$ cat src/rtl/spi_pkg.sv
`default_nettype none
// ============================================================================
// Module      : spi_pkg
// Description : Shared types and constants for the SPI burst master.
// Revision    : 1.0 - initial release
// ============================================================================
package spi_pkg;

    localparam int FRAME_BITS       = 8;
    localparam int DEF_DATA_WIDTH   = 32;
    localparam int DEF_N            = 2;

    typedef enum logic [2:0] {
        ST_IDLE      = 3'd0,
        ST_LOAD      = 3'd1,
        ST_SHIFT     = 3'd2,
        ST_WRITEBACK = 3'd3,
        ST_DONE      = 3'd4
    } state_e;

endpackage
`default_nettype wire

$ cat src/rtl/module_spi_clk_gen.sv
`default_nettype none
// ============================================================================
// Module      : module_spi_clk_gen
// Description : SCLK half-period divider for one 8-bit frame. Produces the
//               SCLK level plus rise/fall strobes that fire in the cycle
//               before the level changes, and a flag on the final fall.
// Revision    : 1.0 - initial release
// ============================================================================
module module_spi_clk_gen
    import spi_pkg::*;
#(
    parameter int CLK_DIV = 2
) (
    input  logic clk_i,
    input  logic rst_i,
    input  logic en_i,
    output logic sclk_o,
    output logic rise_o,
    output logic fall_o,
    output logic last_o
);

    localparam int CW = (CLK_DIV > 1) ? $clog2(CLK_DIV) : 1;
    localparam int HW = $clog2(2 * FRAME_BITS);

    logic [CW-1:0] cnt_q, cnt_d;
    logic [HW-1:0] half_q, half_d;
    logic          sclk_q, sclk_d;
    logic          tick;

    assign tick   = (cnt_q == CW'(CLK_DIV - 1));
    assign sclk_o = sclk_q;
    assign rise_o = en_i & tick & ~sclk_q;
    assign fall_o = en_i & tick & sclk_q;
    assign last_o = fall_o & (half_q == HW'(2 * FRAME_BITS - 1));

    // Divider: count CLK_DIV cycles per half period; idle low when disabled.
    always_comb begin
        cnt_d  = cnt_q;
        half_d = half_q;
        sclk_d = sclk_q;
        if (!en_i) begin
            cnt_d  = '0;
            half_d = '0;
            sclk_d = 1'b0;
        end else if (tick) begin
            cnt_d  = '0;
            half_d = half_q + 1'b1;
            sclk_d = ~sclk_q;
        end else begin
            cnt_d  = cnt_q + 1'b1;
        end
    end

    // Divider state registers.
    always_ff @(posedge clk_i) begin
        if (rst_i) begin
            cnt_q  <= '0;
            half_q <= '0;
            sclk_q <= 1'b0;
        end else begin
            cnt_q  <= cnt_d;
            half_q <= half_d;
            sclk_q <= sclk_d;
        end
    end

endmodule
`default_nettype wire

$ cat src/rtl/module_spi_master_ctrl.sv
`default_nettype none
// ============================================================================
// Module      : module_spi_master_ctrl
// Description : SPI mode-0 burst master. Reads words 0..n_tx from a register
//               file, shifts the low byte out MSB first, and writes the
//               received byte back to the same address.
// Revision    : 1.0 - initial release
// ============================================================================
module module_spi_master_ctrl
    import spi_pkg::*;
#(
    parameter int N          = DEF_N,
    parameter int DATA_WIDTH = DEF_DATA_WIDTH,
    parameter int CLK_DIV    = 2
) (
    input  logic                  clk_i,
    input  logic                  rst_i,
    input  logic                  start_i,
    input  logic [N-1:0]          n_tx_i,
    input  logic [DATA_WIDTH-1:0] data_i,
    output logic [N-1:0]          addr_o,
    output logic                  wr_o,
    output logic [DATA_WIDTH-1:0] data_o,
    output logic                  hold_ctrl_o,
    output logic                  busy_o,
    output logic                  done_o,
    output logic                  sclk_o,
    output logic                  mosi_o,
    input  logic                  miso_i,
    output logic                  cs_n_o
);

    state_e                  state_q, state_d;
    logic [N-1:0]            addr_q, addr_d;
    logic [N-1:0]            ntx_q, ntx_d;
    logic [FRAME_BITS-1:0]   tx_q, tx_d;
    logic [FRAME_BITS-1:0]   rx_q, rx_d;
    logic [DATA_WIDTH-1:0]   data_q, data_d;
    logic                    sck_rise, sck_fall, sck_last, sck_en;
    logic                    active;

    generate
        if (DATA_WIDTH > FRAME_BITS) begin : g_unused_hi
            logic unused_data_hi;
            assign unused_data_hi = ^data_i[DATA_WIDTH-1:FRAME_BITS];
        end
    endgenerate

    assign sck_en = (state_q == ST_SHIFT);

    module_spi_clk_gen #(
        .CLK_DIV (CLK_DIV)
    ) u_clk_gen (
        .clk_i   (clk_i),
        .rst_i   (rst_i),
        .en_i    (sck_en),
        .sclk_o  (sclk_o),
        .rise_o  (sck_rise),
        .fall_o  (sck_fall),
        .last_o  (sck_last)
    );

    // Chip select and busy cover every word; the DONE cycle already releases them.
    assign active      = (state_q == ST_LOAD) || (state_q == ST_SHIFT) ||
                         (state_q == ST_WRITEBACK);
    assign busy_o      = active;
    assign hold_ctrl_o = active;
    assign cs_n_o      = ~active;
    assign wr_o        = (state_q == ST_WRITEBACK);
    assign done_o      = (state_q == ST_DONE);
    assign mosi_o      = sck_en & tx_q[FRAME_BITS-1];
    assign addr_o      = addr_q;
    assign data_o      = data_q;

    // Next-state and datapath: one byte per word, write-back, then next address.
    always_comb begin
        state_d = state_q;
        addr_d  = addr_q;
        ntx_d   = ntx_q;
        tx_d    = tx_q;
        rx_d    = rx_q;
        data_d  = data_q;
        case (state_q)
            ST_IDLE: begin
                if (start_i) begin
                    ntx_d   = n_tx_i;
                    addr_d  = '0;
                    state_d = ST_LOAD;
                end
            end
            ST_LOAD: begin
                tx_d    = data_i[FRAME_BITS-1:0];
                rx_d    = '0;
                state_d = ST_SHIFT;
            end
            ST_SHIFT: begin
                if (sck_rise) begin
                    rx_d = {rx_q[FRAME_BITS-2:0], miso_i};
                end
                if (sck_fall) begin
                    tx_d = {tx_q[FRAME_BITS-2:0], 1'b0};
                end
                // The final edge is a fall, so RX is complete here.
                if (sck_last) begin
                    data_d  = DATA_WIDTH'(rx_q);
                    state_d = ST_WRITEBACK;
                end
            end
            ST_WRITEBACK: begin
                if (addr_q == ntx_q) begin
                    state_d = ST_DONE;
                end else begin
                    addr_d  = addr_q + 1'b1;
                    state_d = ST_LOAD;
                end
            end
            ST_DONE: begin
                state_d = ST_IDLE;
            end
            default: begin
                state_d = ST_IDLE;
            end
        endcase
    end

    // State and datapath registers.
    always_ff @(posedge clk_i) begin
        if (rst_i) begin
            state_q <= ST_IDLE;
            addr_q  <= '0;
            ntx_q   <= '0;
            tx_q    <= '0;
            rx_q    <= '0;
            data_q  <= '0;
        end else begin
            state_q <= state_d;
            addr_q  <= addr_d;
            ntx_q   <= ntx_d;
            tx_q    <= tx_d;
            rx_q    <= rx_d;
            data_q  <= data_d;
        end
    end

endmodule
`default_nettype wire

$ cat config.mk
export PLATFORM = asap7
export DESIGN_NAME = module_spi_master_ctrl
export DESIGN_NICKNAME = d
export VERILOG_FILES = /design/src/rtl/spi_pkg.sv /design/src/rtl/module_spi_clk_gen.sv /design/src/rtl/module_spi_master_ctrl.sv
export SDC_FILE = /design/constraint.sdc
export NUM_CORES = 1
export LEC_CHECK = 0
export ABC_AREA = 1
export BUFFER_PORTS_ARGS = -buffer_cell BUFx2_ASAP7_75t_R
export CORE_MARGIN = 2.5
export CORE_UTILIZATION = 30
export CORNER = TC
export CTS_CLUSTER_SIZE = 12
export DETAILED_ROUTE_END_ITERATION = 8
export GPL_TIMING_DRIVEN = 0
export SETUP_SLACK_MARGIN = 15.0
export SLEW_MARGIN = 20
export SYNTH_ARGS = -nofsm -noshare
export SYNTH_HDL_FRONTEND = slang
export SYNTH_SLANG_ARGS = --single-unit
export TNS_END_PERCENT = 100
$ cat constraint.sdc
# times in ps, capacitances in fF
create_clock -name clk_i -period 310 [get_ports clk_i]
set_input_delay 46.5 -clock clk_i [delete_from_list [all_inputs] [get_ports clk_i]]
set_output_delay 46.5 -clock clk_i [all_outputs]
set_load 1 [all_outputs]
# After elaboration in Yosys (flattened, before gate mapping)
# Cells that the tools add are included.
[classes] addsub=3 muxes=11 eq_ne=11 n_reduce_logical=13 bitwise=8
[op_table] op="case mux 8 bit (2 select lines)" n=2
[op_table] op="2-to-1 mux 8 bit" n=2
[op_table] op="case mux 3 bit (4 select lines)" n=1
[op_table] op="AND reduction 2 bit" n=5
[op_table] op="2-to-1 mux 3 bit" n=3
[op_table] op="!= test 2 bit, second input constant" n=4
[op_table] op="equality test 3 x 2 -> 1 bit, second input constant" n=2
[op_table] op="AND 1 bit" n=5
[op_table] op="adder 4 x 1 -> 4 bit, second input constant" n=1
[op_table] op="equality test 4 bit, second input constant" n=1
[op_table] op="2-to-1 mux 2 bit" n=2
[op_table] op="case mux 2 bit (2 select lines)" n=1
[op_table] op="nonzero test 2 bit" n=2
[op_table] op="equality test 3 x 1 -> 1 bit, second input constant" n=1
[op_table] op="equality test 3 bit, second input constant" n=1
[op_table] op="logical NOT 3 bit" n=1
[op_table] op="NOT 1 bit" n=3
[op_table] op="AND reduction 3 bit" n=1
[op_table] op="OR reduction 3 bit" n=1
[op_table] op="adder 2 x 1 -> 2 bit, second input constant" n=1
[op_table] op="equality test 2 bit" n=1
[op_table] op="logical OR 1 bit" n=2
[op_table] op="!= test 2 x 1 -> 1 bit, second input constant" n=1
[op_table] op="OR reduction 2 bit" n=1
[op_table] op="adder 1 bit, second input constant" n=1
[word_totals] wordCells=55 inputBits=38 out_inout_bits=41 ff_bits=37

# Longest topological paths before layout
# Gate-level depths: netlist of the first run.
[depth] word_depth=6 mapped_depth=7 depth_no_buf=6

# Hierarchy
# A second synthesis of the first run with hierarchy kept.
[hier_totals] hier_cells=260 hier_area_um2=31.332
[modules_own_cells] mod="module_spi_master_ctrl" n_inst=1 area_per_inst_um2=26.098 cells_each=221 seq_area_each_um2=9.040
[modules_own_cells] mod="module_spi_clk_gen" n_inst=1 area_per_inst_um2=5.234 cells_each=39 seq_area_each_um2=1.750

# Worst setup path after synthesis of the first run
# Ideal clock, no wire load.
[synth_path] kind="reg2reg" startpoint="reg state_q[1]" endpoint="reg rx_q[1]" path_buffers=1 setup_slack_ps=70.2 path_stages_with_launch=7 arrival_ps=219.4 t_required_ps=289.7 setup_ps=20.3 synth_period_minus_slack_ps=239.8 cell_sequence="DFFHQNx1 > INVx1 > NAND3x2 > BUFx4f > NOR2x1 > OA21x2 > NOR2x1"
[synth_via] elab_chain_len=5 word_cells_on_any_way=8 cone_classes="eq/ne: 3; mux: 1; bitwise: 2; reduce/logical: 2"
[synth_lines] item="start: declaration" line_no="module_spi_master_ctrl.sv:33" rtl="state_e state_q, state_d;"
[synth_lines] item="start signal: assignment" line_no="module_spi_master_ctrl.sv:136" rtl="state_q <= state_d;"
[synth_lines] item="equality test 3 x 2 -> 1 bit" line_no="module_spi_master_ctrl.sv:49, module_spi_master_ctrl.sv:83"
[synth_lines] item="AND 1 bit (2 in a row)" line_no="module_spi_clk_gen.sv:33" rtl="assign rise_o = en_i & tick & ~sclk_q;"
[synth_lines] item="!= test 2 bit (no source line)"
[synth_lines] item="AND reduction 2 bit (no source line)"
[synth_lines] item="end signal: assignment" line_no="module_spi_master_ctrl.sv:140" rtl="rx_q <= rx_d;"
[synth_lines] item="end: declaration" line_no="module_spi_master_ctrl.sv:37" rtl="logic [FRAME_BITS-1:0] rx_q, rx_d;"
# Parallel ways exist; a longest one is shown, timed or not.
# A chain may end at the register's enable or synchronous reset.

# Worst setup path in the final report of the first run
[layout_path] startpoint="reg state_q[2]" endpoint="out hold_ctrl_o"
[layout_via] elab_chain_len=3 word_cells_on_any_way=5 cone_classes="eq/ne: 3; reduce/logical: 2"
[layout_lines] item="equality test 3 x 1 -> 1 bit or equality test 3 x 2 -> 1 bit (tied branches)" line_no="module_spi_master_ctrl.sv:64" rtl="assign active = (state_q == ST_LOAD) || (state_q == ST_SHIFT) ||"
[layout_lines] item="logical OR 1 bit" line_no="module_spi_master_ctrl.sv:64"
[layout_lines] item="logical OR 1 bit *" line_no="module_spi_master_ctrl.sv:64"
[layout_lines] item="end: declaration" line_no="module_spi_master_ctrl.sv:24" rtl="output logic hold_ctrl_o,"
# Every way passes the cells marked *; elsewhere a longest branch is shown, timed or not.

==> reports/results.ini, run 1 <==
[run]
maxCapViolations=0

[clock_tree]
numCtsBuffers=5
htreeDepth=2
cts_sinks=37
path_clk_slew_ps=36
cts_max_path_buffers=2
cts_tree=built
root_buffer=BUFx2
clkLatencyLatePin_ps=54

[route]
first_iter_violations=13
ant_nets=0
vias_per_cell=5.245
wirelength_um=636
drtPass1Iterations=2
routedWlPerCell_um=1.559
vias=2140
drcViolationCount=0

[finish]
finalNonFillerCells=408
n_antenna_cell=0
fill_cells=531
drive_gt1_frac=0.3133
syn2layout_area_growth_pct=20.57
nets=369

[critical_path]
critPathSlowestCell=DFFHQNx1
startpoint=state_q[2]
required_ps=264
critPathKind=flip-flop to output port
crit_path_max_incr_delay_ps=66
crit_path_cell_trace=BUFx12f > INVx5 > AOI21x1 > BUFx2 > BUFx2
cp-start-kind=flip-flop
worst_path_most_repeated_cell=BUFx2
r2r_start=state_q[1]
arrival_ps=233
cp_max_fo=6
crit_path_end_kind=output port

[power_and_ir_drop]
leakagePower_uw=0.03438
p_int_uw=285.6
p_clk_frac=0.243
comb_power_share=0.355
power.density_nw_per_um2=11010
peakVddDrop_mv=3.434
netSwitchingFraction=0.3485
p_switching_uw=152.8
seqPwrFrac=0.402

[timing]
rsz0062_at_grt=no
setup_viol=0
fin_skew_ps=5.310
period_minus_slack_ps=279.5
post-route-period-util=0.9015
tightestPinTransition_ps=93.69
finalHoldViolCount=0
max_slew_margin=0.7072
finalMaxSlewViolations=0
postLayoutSetupSlackWorst_ps=30.52
tns_ps=0
fmax_ghz=3.578

[synthesis]
avgSynthCellArea_um2=0.1237
synth_top_cell_by_area=DFFHQNx1
synth_warnings=1
syn-cell-area_um2=33.04
synth_flop_cell=DFFHQNx1
synth-seq-cells=37
synth_area_leaders=DFFHQNx1 (33%), OAI21x1 (15%), AOI21x1 (8.1%)
synth_top_area_share=0.3266
synthCells=267
synth-seq-area-share=0.3266
yosys.cell_types.count=28
async_reset_ff_frac=0

[placement]
port-buffer-count=29
place_inst=395
hpwlAfterDp_um=520.9
place.gp.congestion=0.5130
post-place-ws_ps=52.01

[floorplanning]
start_util=0.3090
ios=79
die_y_um=15.49
core_area_um2=106.9
dieWidth_um=15.49
num_rows=38
die-area_um2=240.1

[global_route]
grt_pass1_vias=2069
top_usage_layer=M2
grt_use_m3=0.05075
grt_usage=0.03270
grt_use_m4=0.02755
grtUsagem2=0.07367
grt_max_degree=13
overflow=0
grt_pass1_wl_mm=1.028

[status]
outcome=finished, final reports clean

[hold_path]
min_path_type=input port to flip-flop
hold_start=n_tx_i[1]

[kinds of logic (layout without fill, tap and decap cells)]
group | count (synthesis) | count (layout) | synth area share
and+or+nand+nor | 70 | 70 | 0.2308
buffers and inverters | 78 | 120 | 0.1523
DFF | 37 | 37 | 0.3266
other | 1 | 24 | 0.001324
AOI/OAI and AO/OA | 75 | 75 | 0.2599
xor gates and xnor gates | 6 | 6 | 0.02913
[power groups by stage]
stage | clock [uW] | combinational [uW] | sequential, uW
finish | 107 | 156 | 176
floorplan | 0 | 131 | 183
global placement | 0 | 149 | 184
CTS | 108 | 153 | 176
global route | 112 | 166 | 177
detailed placement | 0 | 151 | 184
[through the flow]
step | util | instance area (um2) | hold slack [ps] | total power [uW]
after CTS | 0.3690 | 39.45 | 7.836 | 437.2
after floorplan | - | 34.04 | 56.02 | 313.7
after detailed placement | 0.3589 | 38.37 | 63.35 | 334.4
final | 0.3725 | 39.83 | 9.667 | 438.5
after global placement | 0.3589 | 38.37 | 63.11 | 333.0
after global routing | 0.3725 | 39.83 | 5.564 | 454.0
[worst paths after layout]
check                              endpoint  slack (ps)  cells past startpoint
worst max-delay path            hold_ctrl_o          31                      5
worst min-delay path               ntx_q[1]          10                      2
worst max register to register      rx_q[7]          63                      6
worst min register to register    data_o[6]          62                      3
[final cells by class]
cell class	count	area [um2]	share of cell area
Multi-Input combinational cell	151	17.18	0.4312
Sequential cell	37	10.79	0.2709
Buffer	36	3.135	0.07870
Timing Repair Buffer	34	2.552	0.06406
Tap cell	76	2.216	0.05564
Inverter	42	1.925	0.04832
Tie cell	24	1.050	0.02635
Clock buffer	7	0.9185	0.02306
Clock inverter	1	0.07290	0.001830
[per-layer routing]
metal	routed length, um	up-vias
M3	243	82
M5	26	0
M6	0	0
M2	276	1108
M4	90	23
M1	-	927
M7	0	-
[registers in the layout, indices dropped and copies added, names as in the netlist]
name	cells
u_clk_gen.cnt_q	1
addr_o	2
state_q	3
u_clk_gen.sclk_o	1
ntx_q	2
data_o	8
rx_q	8
u_clk_gen.half_q	4
tx_q	8
[synth_stat cells (2+ instances only)]
cell type   n
BUFx12f     2
AND4x1      2
NOR2x1     19
XNOR2x2     3
OA21x2      9
BUFx2      31
AND2x2      3
INVx1      40
NAND2x1    18
OAI21x1    42
DFFHQNx1   37
NAND3x1    13
BUFx4f      2
AOI21x1    23
NOR2x2      3
XOR2x2      3
AND3x1      6
[cells in the final DEF, fill, tap and decap left out, types with 6 or more instances in the layout]
| cell | count |
|---|---|
| AND3x1 | 6 |
| AOI21x1 | 23 |
| BUFx2 | 65 |
| BUFx3 | 6 |
| DFFHQNx1 | 37 |
| INVx1 | 40 |
| NAND2x1 | 18 |
| NAND3x1 | 13 |
| NOR2x1 | 19 |
| OA21x2 | 9 |
| OAI21x1 | 42 |
| TIELOx1 | 24 |
[what timing repair did]
item,4_1_cts,5_1_grt
setup buffers,1,4
resized for setup,0,1
endpoints found under the hold margin,0,0
gates cloned,0,0
setup endpoints to repair,1,1
hold buffers,0,0
[critical path, delay by kind of cell, from the launching register on]
kind | cells | cell delay, ps
AOI/OAI and AO/OA | 1 | 32
buffers and inverters | 4 | 80
DFF | 1 | 66
Note: power is estimated with default switching activity, not from simulation.
==> run 2: changes to the inputs <==
- ABC_AREA: 1 -> default
==> run 2 against run 1 <==
Worst setup slack got worse by 1.4 ps. Combinational power decreased by 48%. Worst hold slack improved by 7.0 ps. Via count decreased by 17%. Non-clock buffer count increased by 3. Die area decreased by 13%. Sequential power decreased by 9%. Critical path type unchanged. Critical endpoint is now wr_o. Largest cell class unchanged. Largest power group unchanged.
==> reports/results.ini, run 2 <==
[clock_tree]
htreeDepth=2  ; unchanged
cts_tree=built
root_buffer=BUFx2
clkLatencyLatePin_ps=55  ; about the same
cts_max_path_buffers=2  ; unchanged
numCtsBuffers=5  ; unchanged
cts_sinks=37  ; unchanged
path_clk_slew_ps=37  ; about the same

[route]
routedWlPerCell_um=1.574  ; +0.97%
vias=1767  ; -17%
drtPass1Iterations=3  ; +1
first_iter_violations=50  ; +37
ant_nets=0  ; unchanged
vias_per_cell=5.122  ; -2.4%
wirelength_um=543  ; -15%
drcViolationCount=0  ; unchanged

[finish]
n_antenna_cell=0  ; unchanged
fill_cells=462  ; -13%
most-common-layout-cells=BUFx2 (64), DFFHQNx1 (36), TIELOx1 (24)
nets=314  ; -15%
layout_commonest_cell=BUFx2
final_cell_area_um2=33.72  ; -15%
syn2layout_area_growth_pct=26.40
drive_gt1_frac=0.4621  ; +0.1488
finalNonFillerCells=345  ; -15%

[floorplanning]
ios=79  ; unchanged
num_rows=34  ; -11%
dieWidth_um=14.43  ; -6.9%
die_y_um=14.43  ; -6.9%
core_area_um2=85.76  ; -20%
die-area_um2=208.2  ; -13%
start_util=0.3111  ; +0.002144

[critical_path]
arrival_ps=234  ; about the same
startpoint=state_q[2]
crit_path_end_kind=output port
crit_path_max_incr_delay_ps=60  ; -7 ps
r2r_start=state_q[0]
cp-start-kind=flip-flop
required_ps=264  ; about the same
critPathKind=flip-flop to output port
cp_max_fo=5  ; -1
crit_path_cell_trace=BUFx6f > BUFx6f > INVx2 > OR3x1 > INVx1 > BUFx2
r2r_end=tx_q[4]
rr_worst_depth=8  ; +2
worst_path_most_repeated_cell=BUFx6f
cp-endpoint=wr_o
r2r_setup_slack_ps=30  ; -33 ps
critPathSlowestCell=DFFHQNx1

[synthesis]
synth_top_area_share=0.4044  ; +0.07780
async_reset_ff_frac=0  ; unchanged
synthCells=210  ; -21%
synth.most_common_cell=DFFHQNx1
synth_flop_cell=DFFHQNx1
synth_top_cells_by_count=DFFHQNx1 (37), BUFx2 (28), NAND2x1 (21), INVx1 (20), OA211x2 (19)
avgSynthCellArea_um2=0.1271  ; +2.7%
syn-cell-area_um2=26.68  ; -19%
synth_area_leaders=DFFHQNx1 (40%), OA211x2 (8.3%), BUFx2 (7.7%)
yosys.cell_types.count=28  ; unchanged
synth_warnings=1  ; unchanged
synth-seq-cells=37  ; unchanged
synth_top_cell_by_area=DFFHQNx1
synth-seq-area-share=0.4044  ; +0.07780

[global_route]
grt_usage=0.03292  ; +0.0002200
grt_max_degree=13  ; unchanged
grt_pass1_wl_um=877  ; -15%
grt_pass1_vias=1723  ; -17%
overflow=0  ; unchanged

[timing]
setup_viol=0  ; unchanged
post-route-period-util=0.9059  ; +0.004368
max_slew_margin=0.8225  ; +0.1153
fmax_ghz=3.561  ; -0.48%
worst_hold_slack_ps=16.63  ; +6.959 ps
finalMaxSlewViolations=0  ; unchanged
tightestPinTransition_ps=56.80  ; -36.89 ps
tns_ps=0  ; unchanged
period_minus_slack_ps=280.8  ; +1.354 ps
postLayoutSetupSlackWorst_ps=29.17  ; -1.354 ps
fin_skew_ps=5.943  ; +0.6332 ps
finalHoldViolCount=0  ; unchanged
rsz0062_at_grt=no

[power_and_ir_drop]
peakVddDrop_mv=3.051  ; -11%
power.density_nw_per_um2=10320  ; -6.2%
leakagePower_uw=0.03269  ; -4.9%

[placement]
place.gp.congestion=0.5225  ; +1.9%
place_area_um2=31.86  ; -17%
place_inst=331  ; -16%
port-buffer-count=30  ; +3.4%
post-place-ws_ps=33.51  ; -18.50 ps
hpwlAfterDp_um=431.2  ; -17%

[hold_path]
min_path_type=input port to flip-flop

[run]
maxCapViolations=0  ; unchanged

[status]
outcome=finished, final reports clean

-- run 2: cell count changes after synthesis, moves of 13 or more --
cell and change:
OAI21x1 -41, INVx1 -20, OA211x2 +19, AOI21x1 -22, NAND3x1 -13
-- run 2: worst min path at each step --
stage	slack, ps	end	startpoint	depth (start not counted)
finish	17	rx_q[0]	rst_i	3
CTS	15	rx_q[0]	rst_i	3
floorplan	41	rx_q[0]	rst_i	1
global placement	61	rx_q[7]	rx_q[7]	1
global route	14	ntx_q[1]	n_tx_i[1]	2
detailed placement	60	rx_q[7]	rx_q[7]	1
-- run 2: cells by family (layout without fill, tap and decap cells) --
kind of cell	after synthesis	in the layout	share of synthesized area
other	1	24	0.001639
XOR/XNOR	6	6	0.03607
buffers and inverters	58	102	0.1454
flip-flops	37	37	0.4044
AO/OA/AOI/OAI	43	43	0.1918
AND/OR/NAND/NOR	65	65	0.2208
-- run 2: through the flow --
step / util / total power (uW)
floorplan: - / 229.5
global placement: 0.3715 / 242.1
detailed placement: 0.3715 / 242.5
CTS: 0.3915 / 348.6
global route: 0.3932 / 360.5
finish: 0.3932 / 348.1
-- run 2: power breakdown --
part | internal (uW) | switching (uW)
Sequential | 154 | 6.93
Clock | 55.5 | 50.2
Combinational | 43.9 | 37.5
Total | 253 | 94.7
-- run 2: routing by layer --
layer  wire length [um]  up-vias  part of all wire  global-route usage
M1                    -      773                 -                   -
M3                  230       88              0.42             0.05522
M2                  211      866              0.39             0.06827
M5                   41        0             0.076             0.01714
M6                    0        0                 0                   0
M7                    0        -                 0                   0
M4                   60       40              0.11             0.02263
-- run 2: cell type report --
cell class | instances | area, um2 | share of cell area
clock buffers | 7 | 0.9185 | 0.02724
tie cells | 24 | 1.050 | 0.03113
plain buffers | 37 | 3.178 | 0.09425
clock inverters | 1 | 0.07290 | 0.002162
repair buffers | 36 | 2.756 | 0.08171
multi-input cells | 114 | 12.03 | 0.3567
well taps | 68 | 1.983 | 0.05880
inverters | 21 | 0.9331 | 0.02767
flip-flops and latches | 37 | 10.80 | 0.3204
-- run 2: worst max-delay path: cells and delay by family, from the launching register on --
kind | cells | cell delay, ps
buf+inv | 5 | 83
flops | 1 | 59
simple gates | 1 | 38
-- run 2: what timing repair did --
| action | in CTS | in global routing |
|---|---|---|
| setup buffers | 4 | 1 |
| endpoints found under the setup margin | 1 | 1 |
| resized for setup | 7 | 1 |
| endpoints found under the hold margin | 1 | 0 |
| gates cloned | 0 | 0 |
| hold buffers | 1 | 0 |
==> run 3: changes to the inputs <==
- SYNTH_HIERARCHICAL: default -> 1
- SYNTH_MINIMUM_KEEP_SIZE: default -> 0
==> run 3 against run 2 <==
Sequential power down 7%. Sequential share of layout area decreased by 1.6 points. Clock skew down 0.72 ps. Final area increased by 5.2%. Count of clock-buffer cells in the layout up 1. Worst setup slack got worse by 9.7 ps. Flip-flop and latch count unchanged. Critical endpoint is now tx_q[1]. Largest power group unchanged.
==> reports/results.ini, run 3 <==
[status]
outcome=finished, final reports clean

[power_and_ir_drop]
peakVddDrop_mv=2.033  ; -33%
power.density_nw_per_um2=8325  ; -19%
leakagePower_uw=0.03626  ; +11%
total_power_uw=295.3  ; -15%

[timing]
tightestPinTransition_ps=62.19  ; +5.390 ps
period_minus_slack_ps=290.6  ; +9.723 ps
post-route-period-util=0.9373  ; +0.03136
rsz0062_at_grt=yes
fin_skew_ps=5.222  ; -0.7213 ps
finalHoldViolCount=0  ; unchanged
setup_viol=0  ; unchanged
fmax_ghz=3.442  ; -3.3%
max_slew_margin=0.8057  ; -0.01684
tns_ps=0  ; unchanged
finalMaxSlewViolations=0  ; unchanged

[route]
routedLengthm2_um=204  ; -3.3%
routedWlPerCell_um=1.603  ; +1.9%
drcViolationCount=0  ; unchanged
vias=1924  ; +8.9%
top_layer=M5
wirelength_um=590  ; +8.7%
ant_nets=0  ; unchanged
vias_per_cell=5.228  ; +2.1%
wl_m3_um=266  ; +16%
drtPass1Iterations=4  ; +1
first_iter_violations=53  ; +6.0%
wl_m4_um=69  ; +15%

[synthesis]
synth-seq-cells=37  ; unchanged
async_reset_ff_frac=0  ; unchanged
synth_top_cells_by_count=DFFHQNx1 (37), INVx1 (30), BUFx2 (29), OA211x2 (18), AO21x1 (17)
synth_warnings=33  ; +32
synth_top_area_share=0.3824  ; -0.02194
synth-seq-area-share=0.3824  ; -0.02194
avgSynthCellArea_um2=0.1248  ; -1.7%
synth_area_leaders=DFFHQNx1 (38%), BUFx2 (7.5%), OA211x2 (7.4%)
yosys.cell_types.count=25  ; -11%
syn-cell-area_um2=28.21  ; +5.7%
synth_top_cell_by_area=DFFHQNx1
synth.most_common_cell=DFFHQNx1
synth_flop_cell=DFFHQNx1
synthCells=226  ; +7.6%

[finish]
nets=335  ; +6.7%
syn2layout_area_growth_pct=25.74
finalNonFillerCells=368  ; +6.7%
n_antenna_cell=0  ; unchanged
layout_commonest_cell=BUFx2
most-common-layout-cells=BUFx2 (61), DFFHQNx1 (37), INVx1 (29)
final_cell_area_um2=35.47  ; +5.2%
drive_gt1_frac=0.4597  ; -0.002362
fill_cells=485  ; +5.0%

[floorplanning]
core_area_um2=90.83  ; +5.9%
start_util=0.3106  ; -0.0005204
num_rows=35  ; +2.9%
ios=79  ; unchanged
die_y_um=14.70  ; +1.9%
die-area_um2=216.0  ; +3.7%
dieWidth_um=14.70  ; +1.9%

[critical_path]
required_ps=350  ; +86 ps
crit_path_max_incr_delay_ps=59  ; about the same
cp_max_fo=5  ; unchanged
arrival_ps=330  ; +96 ps
critPathKind=flip-flop to flip-flop
crit_path_end_kind=flip-flop
crit_path_cell_trace=BUFx6f > NAND2x2 > OR2x6 > BUFx12f > INVx8 > AND3x1 > AND3x1 > OAI21x1 > BUFx6f > NAND2x1 > OA211x2
critPathSlowestCell=DFFHQNx1
r2r_setup_slack_ps=19  ; -10 ps
cp-start-kind=flip-flop

[clock_tree]
root_buffer=BUFx2
path_clk_slew_ps=35  ; -2 ps
numCtsBuffers=5  ; unchanged
clkLatencyLatePin_ps=53  ; -2 ps
cts_max_path_buffers=2  ; unchanged
cts_sinks=37  ; unchanged
cts_tree=built
ctsHoldBuffers=0  ; -1
htreeDepth=2  ; unchanged

[global_route]
overflow=0  ; unchanged
grt_pass1_vias=1872  ; +8.6%
grt_usage=0.03346  ; +0.0005463
grt_pass1_wl_um=913  ; +4.1%
grt_max_degree=13  ; unchanged

[placement]
hpwlAfterDp_um=459.6  ; +6.6%
place_area_um2=33.56  ; +5.4%
port-buffer-count=30  ; unchanged
place_inst=349  ; +5.4%
place.gp.congestion=0.4914  ; -6.0%

[run]
maxCapViolations=0  ; unchanged

[hold_path]
min_path_type=input port to flip-flop

==> run 3: final cells by class <==
cell class / instances / area [um2] / area share
multi-input cells: 118 / 12.38 / 0.3490
plain buffers: 34 / 3.106 / 0.08755
repair buffers: 43 / 3.660 / 0.1032
flip-flops and latches: 37 / 10.79 / 0.3042
tie cells: 24 / 1.050 / 0.02959
clock buffers: 8 / 0.8019 / 0.02261
inverters: 34 / 1.648 / 0.04644
well taps: 70 / 2.041 / 0.05754
==> run 3: final timing paths <==
check / start / end / cells past startpoint
worst max-delay path: state_q[2] / tx_q[1] / 11
worst min-delay path: rst_i / addr_o[0] / 2
worst max register to register: state_q[2] / tx_q[1] / 11
worst min register to register: u_clk_gen/half_q[2] / u_clk_gen/half_q[2] / 2
==> run 3: kinds of logic (layout without fill, tap and decap cells) <==
group / count (synthesis) / in the layout / synth area share
buffers and inverters: 70 / 119 / 0.1814
flip-flops: 37 / 37 / 0.3824
other: 1 / 24 / 0.001550
AND/OR/NAND/NOR: 62 / 62 / 0.2036
XOR/XNOR: 6 / 6 / 0.03411
AO/OA/AOI/OAI: 50 / 50 / 0.1969
==> run 3: worst max-delay path, delay by kind of cell (launching register included) <==
| kind | cells | cell delay, ps |
|---|---|---|
| AOI/OAI and AO/OA | 2 | 47 |
| buffers and inverters | 4 | 73 |
| and+or+nand+nor | 5 | 96 |
| DFF | 1 | 59 |
==> run 3: routing by layer <==
| metal | global-route usage | vias to the layer above |
|---|---|---|
| M7 | 0 | - |
| M6 | 0 | 0 |
| M5 | 0.02012 | 0 |
| M4 | 0.02382 | 38 |
| M3 | 0.06170 | 85 |
| M2 | 0.06016 | 971 |
| M1 | - | 830 |
==> run 3: where the power goes <==
part	switching [uW]	total [uW]	internal (uW)	leakage [uW]
registers	4.01	150	146	0.00816
logic	26.1	57.3	31.1	0.0272
clock network	46.1	87.6	41.5	0.000921
total	76.2	295	219	0.0363
==> run 3: what timing repair did <==
action / in CTS / in global routing
setup endpoints to repair: 25 / 21
pin swaps: 7 / 3
setup buffers: 9 / 3
gates cloned: 1 / 0
gates resized for setup: 2 / 8
==> run 3: through the flow <==
stage | utilization | setup slack, ps | hold slack [ps]
global route | 0.3905 | 6.449 | 5.563
detailed placement | 0.3695 | -24.15 | 67.35
CTS | 0.3896 | 4.639 | 5.682
floorplan | - | -9.606 | 41.21
global placement | 0.3695 | -23.36 | 66.13
finish | 0.3905 | 19.45 | 7.928
